### config.mk
export PLATFORM = asap7
export DESIGN_NAME = neuron_frame_sequencer_flat
export DESIGN_NICKNAME = d
export VERILOG_FILES = /design/src/rtl/neuron_frame_sequencer_if.sv /design/src/rtl/neuron_frame_sequencer.sv /design/src/flat_wrapper.sv
export SDC_FILE = /design/constraint.sdc
export NUM_CORES = 2
export LEC_CHECK = 0
export ABC_AREA = 1
export BUFFER_PORTS_ARGS = -buffer_cell BUFx2_ASAP7_75t_R
export CAP_MARGIN = 0
export CORE_AREA = 1.2 1.2 66.3 66.5
export CORNER = TC
export DETAILED_ROUTE_END_ITERATION = 8
export DIE_AREA = 0 0 67.5 67.7
export GPL_TIMING_DRIVEN = 0
export PLACE_DENSITY_LB_ADDON = 0.05
export SYNTH_ARGS = -nofsm -noshare
export SYNTH_HDL_FRONTEND = slang
export SYNTH_SLANG_ARGS = --single-unit
### constraint.sdc
# times in ps, capacitances in fF
create_clock -name clk -period 1245 [get_ports clk]
set_input_delay 124.5 -clock clk [delete_from_list [all_inputs] [get_ports clk]]
set_output_delay 124.5 -clock clk [all_outputs]
set_load 1 [all_outputs]
### src/rtl/neuron_frame_sequencer_if.sv
// neuron_frame_sequencer_if: line-memory read bus plus result valid/ready handshake; master = sequencer, slave = memory/host
interface neuron_frame_sequencer_if #(parameter int ADDR_W = 10, parameter int LINE_W = 224);
  logic              mem_rd_en;
  logic [ADDR_W-1:0] mem_addr;
  logic [LINE_W-1:0] mem_rd_data;
  logic              out_valid;
  logic              out_ready;
  logic [1:0]        class_idx;
  logic [31:0]       class_score;
  modport master (output mem_rd_en, mem_addr, out_valid, class_idx, class_score, input mem_rd_data, out_ready);
  modport slave (input mem_rd_en, mem_addr, out_valid, class_idx, class_score, output mem_rd_data, out_ready);
endinterface

### src/rtl/neuron_frame_sequencer.sv
// neuron_frame_sequencer: fetch 7 rows -> strobe neuron_unit -> wait latency -> fp32 argmax -> host; ports: clk/reset(async low), start/frame_base in, bus (memory + result handshake), line_k_out/de_out to neuron_unit, symbol_k_in back, busy/frame_count status
module neuron_frame_sequencer #(
  parameter int NUM_LINES   = 7,
  parameter int LINE_W      = 224,
  parameter int ADDR_W      = 10,
  parameter int NET_LATENCY = 8,
  parameter int NUM_CLASSES = 4
) (
  input  logic                      clk,
  input  logic                      reset,
  input  logic                      start,
  input  logic [ADDR_W-1:0]         frame_base,
  output logic                      busy,
  neuron_frame_sequencer_if.master  bus,
  output logic [LINE_W-1:0]         line_0_out,
  output logic [LINE_W-1:0]         line_1_out,
  output logic [LINE_W-1:0]         line_2_out,
  output logic [LINE_W-1:0]         line_3_out,
  output logic [LINE_W-1:0]         line_4_out,
  output logic [LINE_W-1:0]         line_5_out,
  output logic [LINE_W-1:0]         line_6_out,
  output logic                      de_out,
  input  logic [31:0]               symbol_0_in,
  input  logic [31:0]               symbol_1_in,
  input  logic [31:0]               symbol_2_in,
  input  logic [31:0]               symbol_3_in,
  output logic [15:0]               frame_count
);
  localparam int KW = $clog2(NUM_LINES);
  localparam int CW = $clog2(NUM_CLASSES);
  typedef enum logic [2:0] {IDLE, FETCH, DRAIN, FIRE, WAIT, CAPTURE, CMP, RESULT} state_t;
  state_t st, nxt;
  logic [ADDR_W-1:0] base;
  logic [KW-1:0] k, rd_k;
  logic rd_v;
  logic [7:0] cnt;
  logic [LINE_W-1:0] line_q [NUM_LINES];
  logic [31:0] sym_q [NUM_CLASSES];
  logic [31:0] best;
  logic [CW-1:0] best_idx;
  function automatic logic gt(input logic [31:0] a, input logic [31:0] b);
    return (a[30:0] == '0 && b[30:0] == '0) ? 1'b0 :
           (a[31] != b[31]) ? !a[31] :
           a[31] ? (a[30:0] < b[30:0]) : (a[30:0] > b[30:0]);
  endfunction
  always_comb begin
    nxt = st;
    case (st)
      IDLE:    nxt = start ? FETCH : IDLE;
      FETCH:   nxt = (k == KW'(NUM_LINES - 1)) ? DRAIN : FETCH;
      DRAIN:   nxt = FIRE;
      FIRE:    nxt = (NET_LATENCY == 1) ? CAPTURE : WAIT;
      WAIT:    nxt = (cnt == 8'd1) ? CAPTURE : WAIT;
      CAPTURE: nxt = CMP;
      CMP:     nxt = (k == KW'(NUM_CLASSES - 1)) ? RESULT : CMP;
      RESULT:  nxt = bus.out_ready ? IDLE : RESULT;
      default: nxt = IDLE;
    endcase
  end
  assign busy            = st != IDLE;
  assign bus.mem_rd_en   = st == FETCH;
  assign bus.mem_addr    = (st == FETCH) ? base + ADDR_W'(k) : '0;
  assign de_out          = st == FIRE;
  assign bus.out_valid   = st == RESULT;
  assign bus.class_idx   = best_idx;
  assign bus.class_score = best;
  assign line_0_out = line_q[0];
  assign line_1_out = line_q[1];
  assign line_2_out = line_q[2];
  assign line_3_out = line_q[3];
  assign line_4_out = line_q[4];
  assign line_5_out = line_q[5];
  assign line_6_out = line_q[6];
  always_ff @(posedge clk or negedge reset) begin
    if (!reset) begin
      st          <= IDLE;
      base        <= '0;
      k           <= '0;
      rd_k        <= '0;
      rd_v        <= 1'b0;
      cnt         <= '0;
      line_q      <= '{default: '0};
      sym_q       <= '{default: '0};
      best        <= '0;
      best_idx    <= '0;
      frame_count <= '0;
    end else begin
      st   <= nxt;
      // read data returns one cycle after the request, so the row index travels alongside it
      rd_v <= st == FETCH;
      rd_k <= k;
      if (rd_v) line_q[rd_k] <= bus.mem_rd_data;
      case (st)
        IDLE: if (start) begin
          base <= frame_base;
          k    <= '0;
        end
        FETCH: k <= k + 1'b1;
        FIRE:  cnt <= 8'(NET_LATENCY - 1);
        WAIT:  cnt <= cnt - 1'b1;
        CAPTURE: begin
          sym_q    <= '{symbol_0_in, symbol_1_in, symbol_2_in, symbol_3_in};
          best     <= symbol_0_in;
          best_idx <= '0;
          k        <= KW'(1);
        end
        CMP: begin
          // strict greater-than so ties keep the lower index
          if (gt(sym_q[k[CW-1:0]], best)) begin
            best     <= sym_q[k[CW-1:0]];
            best_idx <= k[CW-1:0];
          end
          k <= k + 1'b1;
        end
        RESULT: if (bus.out_ready) frame_count <= frame_count + 1'b1;
        default: ;
      endcase
    end
  end
endmodule

### src/flat_wrapper.sv
// flat-port wrapper written by rule: the top's interface ports become plain ports
module neuron_frame_sequencer_flat 
#(
  parameter int NUM_LINES   = 7,
  parameter int LINE_W      = 224,
  parameter int ADDR_W      = 10,
  parameter int NET_LATENCY = 8,
  parameter int NUM_CLASSES = 4
)
  (clk, reset, start, frame_base, busy, line_0_out, line_1_out, line_2_out, line_3_out, line_4_out, line_5_out, line_6_out, de_out, symbol_0_in, symbol_1_in, symbol_2_in, symbol_3_in, frame_count, bus_mem_rd_en, bus_mem_addr, bus_out_valid, bus_class_idx, bus_class_score, bus_mem_rd_data, bus_out_ready);
  neuron_frame_sequencer_if #(.ADDR_W(ADDR_W), .LINE_W(LINE_W)) bus_i ();
  input  logic clk;
  input  logic reset;
  input  logic start;
  input  logic [ADDR_W-1:0] frame_base;
  output logic busy;
  output logic [LINE_W-1:0] line_0_out;
  output logic [LINE_W-1:0] line_1_out;
  output logic [LINE_W-1:0] line_2_out;
  output logic [LINE_W-1:0] line_3_out;
  output logic [LINE_W-1:0] line_4_out;
  output logic [LINE_W-1:0] line_5_out;
  output logic [LINE_W-1:0] line_6_out;
  output logic de_out;
  input  logic [31:0] symbol_0_in;
  input  logic [31:0] symbol_1_in;
  input  logic [31:0] symbol_2_in;
  input  logic [31:0] symbol_3_in;
  output logic [15:0] frame_count;
  output wire logic [$bits(bus_i.mem_rd_en)-1:0] bus_mem_rd_en;
  output wire logic [$bits(bus_i.mem_addr)-1:0] bus_mem_addr;
  output wire logic [$bits(bus_i.out_valid)-1:0] bus_out_valid;
  output wire logic [$bits(bus_i.class_idx)-1:0] bus_class_idx;
  output wire logic [$bits(bus_i.class_score)-1:0] bus_class_score;
  input wire logic [$bits(bus_i.mem_rd_data)-1:0] bus_mem_rd_data;
  input wire logic [$bits(bus_i.out_ready)-1:0] bus_out_ready;
  assign bus_mem_rd_en = bus_i.mem_rd_en;
  assign bus_mem_addr = bus_i.mem_addr;
  assign bus_out_valid = bus_i.out_valid;
  assign bus_class_idx = bus_i.class_idx;
  assign bus_class_score = bus_i.class_score;
  assign bus_i.mem_rd_data = bus_mem_rd_data;
  assign bus_i.out_ready = bus_out_ready;
  neuron_frame_sequencer #(.NUM_LINES(NUM_LINES), .LINE_W(LINE_W), .ADDR_W(ADDR_W), .NET_LATENCY(NET_LATENCY), .NUM_CLASSES(NUM_CLASSES)) u_core (.clk(clk), .reset(reset), .start(start), .frame_base(frame_base), .busy(busy), .bus(bus_i), .line_0_out(line_0_out), .line_1_out(line_1_out), .line_2_out(line_2_out), .line_3_out(line_3_out), .line_4_out(line_4_out), .line_5_out(line_5_out), .line_6_out(line_6_out), .de_out(de_out), .symbol_0_in(symbol_0_in), .symbol_1_in(symbol_1_in), .symbol_2_in(symbol_2_in), .symbol_3_in(symbol_3_in), .frame_count(frame_count));
endmodule
# Word-level counts from Yosys, hierarchy flattened
# Cells that the tools add are included.
totals:
  reg_bits: 1774
  latchBits: 0
  ram_bits: 0
  mem_bits_ro: 0
  input_bits: 366
  out_inout_bits: 1632
  wordCells: 82
  memories: 0
op_classes:
  addsub: 4
  multipliers: 0
  div_mod_pow: 0
  magnitude_cmp: 5
  eq_ne: 13
  shifts: 0
  mux: 23
  n_bitwise: 2
  n_reduce_logical: 15
ops:
  columns: ["cell", "count"]
  rows:
  - ["$bwmux 1568", 1]
  - ["$demux 224 s3", 1]
  - ["$mux 224", 1]
  - ["$mux 32", 3]
  - ["$bmux 32 s2", 1]
  - ["$pmux 32 s2", 1]
  - ["$logic_not 31->1", 2]
  - ["$gt 31x31->1", 1]
  - ["$lt 31x31->1", 1]
  - ["$pmux 3 s8", 1]
  - ["$add 16x1->16 const B", 1]
  - ["$pmux 8 s2", 1]
  - ["$eq 3x3->1 const B", 5]
  - ["$add 10x3->10", 1]
  - ["$mux 10", 1]
  - ["$eq 3x2->1 const B", 3]
  - ["$pmux 3 s3", 1]
  - ["$eq 8x1->1 const B", 1]
  - ["$reduce_and 2->1", 4]
  - ["$sub 8x1->8 const B", 1]
  - ["$mux 1", 6]
  - ["$mux 3", 2]
  - ["$reduce_bool 3->1", 2]
  - ["$ge 4x4->1 const B", 1]
  - ["other kinds (16)", 19]

# Logic depth before layout (Yosys ltp)
depth:
  ltp_word: 10
  ltp_mapped: 19
  mapped_depth_nobuf: 17

# Worst setup path before layout
# No wires, ideal clock.
synth_path:
  path_type: "register to output"
  start: "register u_core.k[0]"
  end: "output port bus_mem_addr[9]"
  arrival_ps: 403.7
  required_time_ps: 1120.5
  path_slack_ps: 716.8
  path_stages_with_launch: 15
  path_cell_list: "DFFASRHQNx1 BUFx12f BUFx6f BUFx3 OR2x2 FAx1 INVx1 FAx1 INVx1 NOR2x1 AND3x1 AND3x1 INVx1 OR3x1 AND3x1"
synth_via:
  elab_chain_len: 2
synth_lines:
  columns: ["item", "line", "source"]
  rows:
  - ["start: declaration", "neuron_frame_sequencer.sv:34", "logic [KW-1:0] k, rd_k;"]
  - ["start signal: assignment", "neuron_frame_sequencer.sv:98", "FETCH: k <= k + 1'b1;"]
  - ["start signal: assignment", "neuron_frame_sequencer.sv:113", "k <= k + 1'b1;"]
  - ["$add 10x3->10", "neuron_frame_sequencer.sv:62", "assign bus.mem_addr = (st == FETCH) ? base + ADDR_W'(k) : '0;"]
  - ["$mux 10", "neuron_frame_sequencer.sv:62", null]
  - ["end: declaration", "flat_wrapper.sv:31", "output wire logic [$bits(bus_i.mem_addr)-1:0] bus_mem_addr;"]
# Every way passes these cells.

# Final worst setup path
# Ends and elaborated chain as after synthesis.

==> summary.md <==
| Metric | Value |
|---|---|
| Status | `completed` |
| P_leak | `1030 nW` |
| DP Wirelength | `42100 µm` |
| Timing endpoint of the critical path | `bus_mem_addr[9]` |
| Initial core utilization | `0.277` |
| TritonCTS clock tree | `built` |
| Antenna Cells | `0` |
| Critical Path Start Type | `flop` |
| Post-CTS Setup Bufs | `0` |
| Data arrival, critical path | `604 ps` |
| WP buf/inv | `7` |
| Hold_ws | `23.3 ps` |
| Via count | `94.1k` |
| Ranking of synthesized cells by area | `DFFASRHQNx1 57%, NOR2x1 14%, AO21x1 13%, INVx1 7.3%, BUFx2 2.4%` |
| Ys Warns | `1` |
| Worst r2r dst | `u_core.bus.class_score[5]` |
| Max_cap viols | `0` |
| Cell Chain, Critical Path | `BUFx12f -> BUFx6f -> BUFx3 -> OR2x2 -> FAx1 -> INVx1 -> FAx1 -> INVx1 -> NOR2x1 -> AND3x1 -> AND3x1 -> INVx1 -> OR3x1 -> AND3x1 -> BUFx2` |
| Pre-Repair DR Iteration Count | `4` |
| Power Density | `5780 mW/mm²` |
| Finished Core Util | `0.359` |
| Fin Clk Skew | `11.8 ps` |
| Vias in the first global route | `80.7k` |
| CTS Buf Count | `113` |
| Count of different cell masters after synthesis | `36` |
| Core area | `0.00423 mm²` |
| HP Class | `input port to flop` |
| Post-detailed-routing wire length | `52300 µm` |
| Area growth from synthesis to layout | `29.3%` |
| Post-DRT Antenna Nets | `0` |
| Setup CP Type | `flop to output pin` |
| Clock sink count | `1774` |
| # IOs | `1998` |
| Max incr delay on CP | `68 ps` |
| Fmax | `1.37 GHz` |
| Layout Cells excl Fill | `13.5k` |
| Family with the most delay on the worst path | `simple AND/OR/NAND/NOR gates` |
| Post-Place Worst Slack | `649 ps` |
| Die W | `67.5 µm` |
| P_sw | `0.00324 W` |
| Die height | `67.7 µm` |
| Crit. Startpoint | `u_core.k[0]` |
| Slew @ Worst Pin | `267 ps` |
| Row count | `241` |
| Max Buffers Root-to-Sink | `4` |
| Seq pwr share | `0.360` |
| Post-Syn Area | `0.00117 mm²` |
| Clock power frac | `0.199` |
| Slew Limit Fails | `0` |
| Mapped Cells | `8365` |
| Worst setup margin | `516 ps` |
| Crit Path Max Fanout | `10` |
| PortBufs | `1997` |
| Register area share after synthesis | `0.573` |
| Max H-tree Level | `3` |
| Reg2Reg Setup Slack | `680 ps` |
| Worst EP required | `1121 ps` |
| Internal | `0.00553 W` |
| Die ar. | `0.00457 mm²` |
| Layout cell share with drive strength beyond 1 | `0.248` |
| Post-synth top area share | `0.573` |
| Final period util | `0.585` |
| Critical Path Stages | `15` |
| # setup viols final | `0` |
| Sw frac | `0.369` |
| Worst skew pair latency | `129 ps` |
| Biggest area consumer among synthesized cells | `DFFASRHQNx1` |
| Final hold vios | `0` |
| Top_reg_cell synth | `DFFASRHQNx1` |
| Slew headroom | `0.164` |
| Post-route DRC | `0` |
| Number of nets in the layout | `13.0k` |
| R2R depth | `18` |
| Post-Syn Area per Cell | `0.140 µm²` |
| #FFs+latches synth | `1774` |
| CP max-delay cell | `DFFASRHQNx1` |
| Post-synthesis async set-or-reset flop share | `1.00` |
| Worst Setup End Kind | `output pin` |
| Global-route wire length before repair | `67900 µm` |
| Global Route Usage Sum | `0.131` |
| Comb power frac | `0.441` |
| Clock tree root driver cell | `BUFx16f` |
| Cells after DPL | `12.9k` |
| RSZ-0062 raised after global routing | `false` |
| Gr ovfl total | `0` |
| Initial DRC count | `1671` |
| Clk slew on worst S/H paths | `17 ps` |
| Largest net degree at the start of global routing | `95` |
| Worst VDD drop | `2310 µV` |
| RePlAce Congestion | `0.601` |
| Final total power | `0.00877 W` |
| Via density | `7.00` |
| Worst reg2reg path startpoint | `u_core.k[1]` |
| Wirelength per Cell | `3.89 µm` |
| Final critical-path required period | `729 ps` |
-- registers in the layout, summed over array words and instances, names as in the netlist --
name	count
u_core.line_4_out	224
u_core.line_2_out	224
u_core.cnt	8
u_core.st	3
u_core.line_1_out	224
u_core.bus.class_score	32
u_core.bus.class_idx	2
u_core.rd_k	3
u_core.rd_v	1
u_core.line_5_out	224
u_core.line_6_out	224
u_core.line_3_out	224
u_core.frame_count	16
u_core.sym_q	128
u_core.base	10
u_core.k	3
u_core.line_0_out	224
-- Yosys cell counts, drive strengths merged, types with 13 or more instances --
cell,n
INV,1974
NOR2,1861
DFFASRHQN,1774
AO21,1767
BUF,422
NAND2,174
OAI21,130
AOI21,54
AND2,43
XOR2,35
AND3,33
NAND3,25
AND4,13
-- worst reg2reg max path, stage by stage (launching register included) --
cell         delay [ps]
DFFASRHQNx1          75
BUFx6f               35
INVx5                35
NAND2x2              35
OAI21x1              33
NOR2x1               33
NAND2x1              21
NAND2x1              17
NOR2x1               18
NAND2x1              21
NOR2x1               26
NAND2x1              26
INVx2                11
AOI21x1              17
OAI21x1              14
AOI21x1              46
BUFx6f               41
NAND2x1              21
NAND2x2              14
-- per-stage QoR --
| stage | cell area [µm²] | TNS (ps) |
|---|---|---|
| final | 1520 | 0 |
| after global routing | 1520 | 0 |
| after CTS | 1520 | 0 |
| after detailed placement | 1430 | 0 |
| after global placement | 1420 | -4216790 |
| after floorplan | 1250 | 0 |
-- power groups by stage --
stage / clock network, W / logic, W / registers, W
6_report: 0.00175 / 0.00387 / 0.00315
5_1_grt: 0.00181 / 0.00409 / 0.00319
4_1_cts: 0.00176 / 0.00393 / 0.00315
3_5_place_dp: 0 / 0.00388 / 0.00319
3_3_place_gp: 0 / 0.00386 / 0.00332
2_1_floorplan: 0 / 0.00223 / 0.00314
-- area by class of cell --
class | count | area [µm²]
fill | 21900 | 2710
tie | 1774 | 77.6
sequential | 1774 | 672
timing repair buffer | 2383 | 182
clock buffer | 179 | 60.0
clock inverter | 27 | 3.11
inverter | 1974 | 86.8
buffer | 422 | 33.1
multi-input combinational | 4194 | 381
tap | 725 | 21.1
-- worst min path at each step --
stage                         startpoint                     end  slack [ps]  cells after the start
detailed placement         u_core.cnt[3]           u_core.cnt[3]          61                      1
CTS                      symbol_0_in[31]       u_core.sym_q[127]        0.02                      2
global placement           u_core.cnt[3]           u_core.cnt[3]          60                      1
floorplan                  u_core.cnt[3]           u_core.cnt[3]          57                      1
global route             symbol_0_in[17]       u_core.sym_q[113]           9                      2
finish              bus_mem_rd_data[104]  u_core.line_6_out[104]          23                      2
-- cell usage in the layout, fill, tap and decap left out, drive strengths merged, types with 6 or more instances in the layout --
| cell type | Yosys | final |
|---|---|---|
| OA21 | 9 | 9 |
| NAND2 | 174 | 174 |
| AO21 | 1767 | 1767 |
| OAI21 | 130 | 130 |
| OR3 | 7 | 7 |
| NOR2 | 1861 | 1861 |
| BUF | 422 | 2984 |
| AOI22 | 12 | 12 |
| XOR2 | 35 | 35 |
| AND4 | 13 | 13 |
| TIEHI | 1 | 1774 |
| NAND3 | 25 | 25 |
| OR2 | 6 | 6 |
| AOI21 | 54 | 54 |
| INV | 1974 | 1998 |
| DFFASRHQN | 1774 | 1774 |
| AND3 | 33 | 33 |
| AND2 | 43 | 43 |
-- what timing repair did --
item / in CTS / in global routing
endpoints found under the hold margin: 552 / 0
setup endpoints to repair: 0 / 0
resized for setup: 0 / 0
hold buffers: 363 / 0
-- kinds of logic after synthesis --
kind of cell / count (synthesis) / synth area share
buf+inv: 2396 / 0.102
simple gates: 2176 / 0.166
compound gates: 1981 / 0.153
flops: 1774 / 0.573
xor+xnor: 35 / 0.00478
fa+ha+maj: 2 / 0.000348
other cells: 1 / 0.0000373
-- per-layer routing --
| metal | up-vias | global-route usage | part of all wire | wire length (µm) |
|---|---|---|---|---|
| M7 | - | 0 | 0 | 0 |
| M6 | 0 | 0 | 0 | 0 |
| M5 | 6 | 0.0337 | 0.047 | 2480 |
| M4 | 1319 | 0.0798 | 0.14 | 7170 |
| M3 | 6364 | 0.262 | 0.47 | 24400 |
| M2 | 54800 | 0.271 | 0.35 | 18200 |
| M1 | 31700 | - | - | - |
Power figures use the tool's default switching activity.
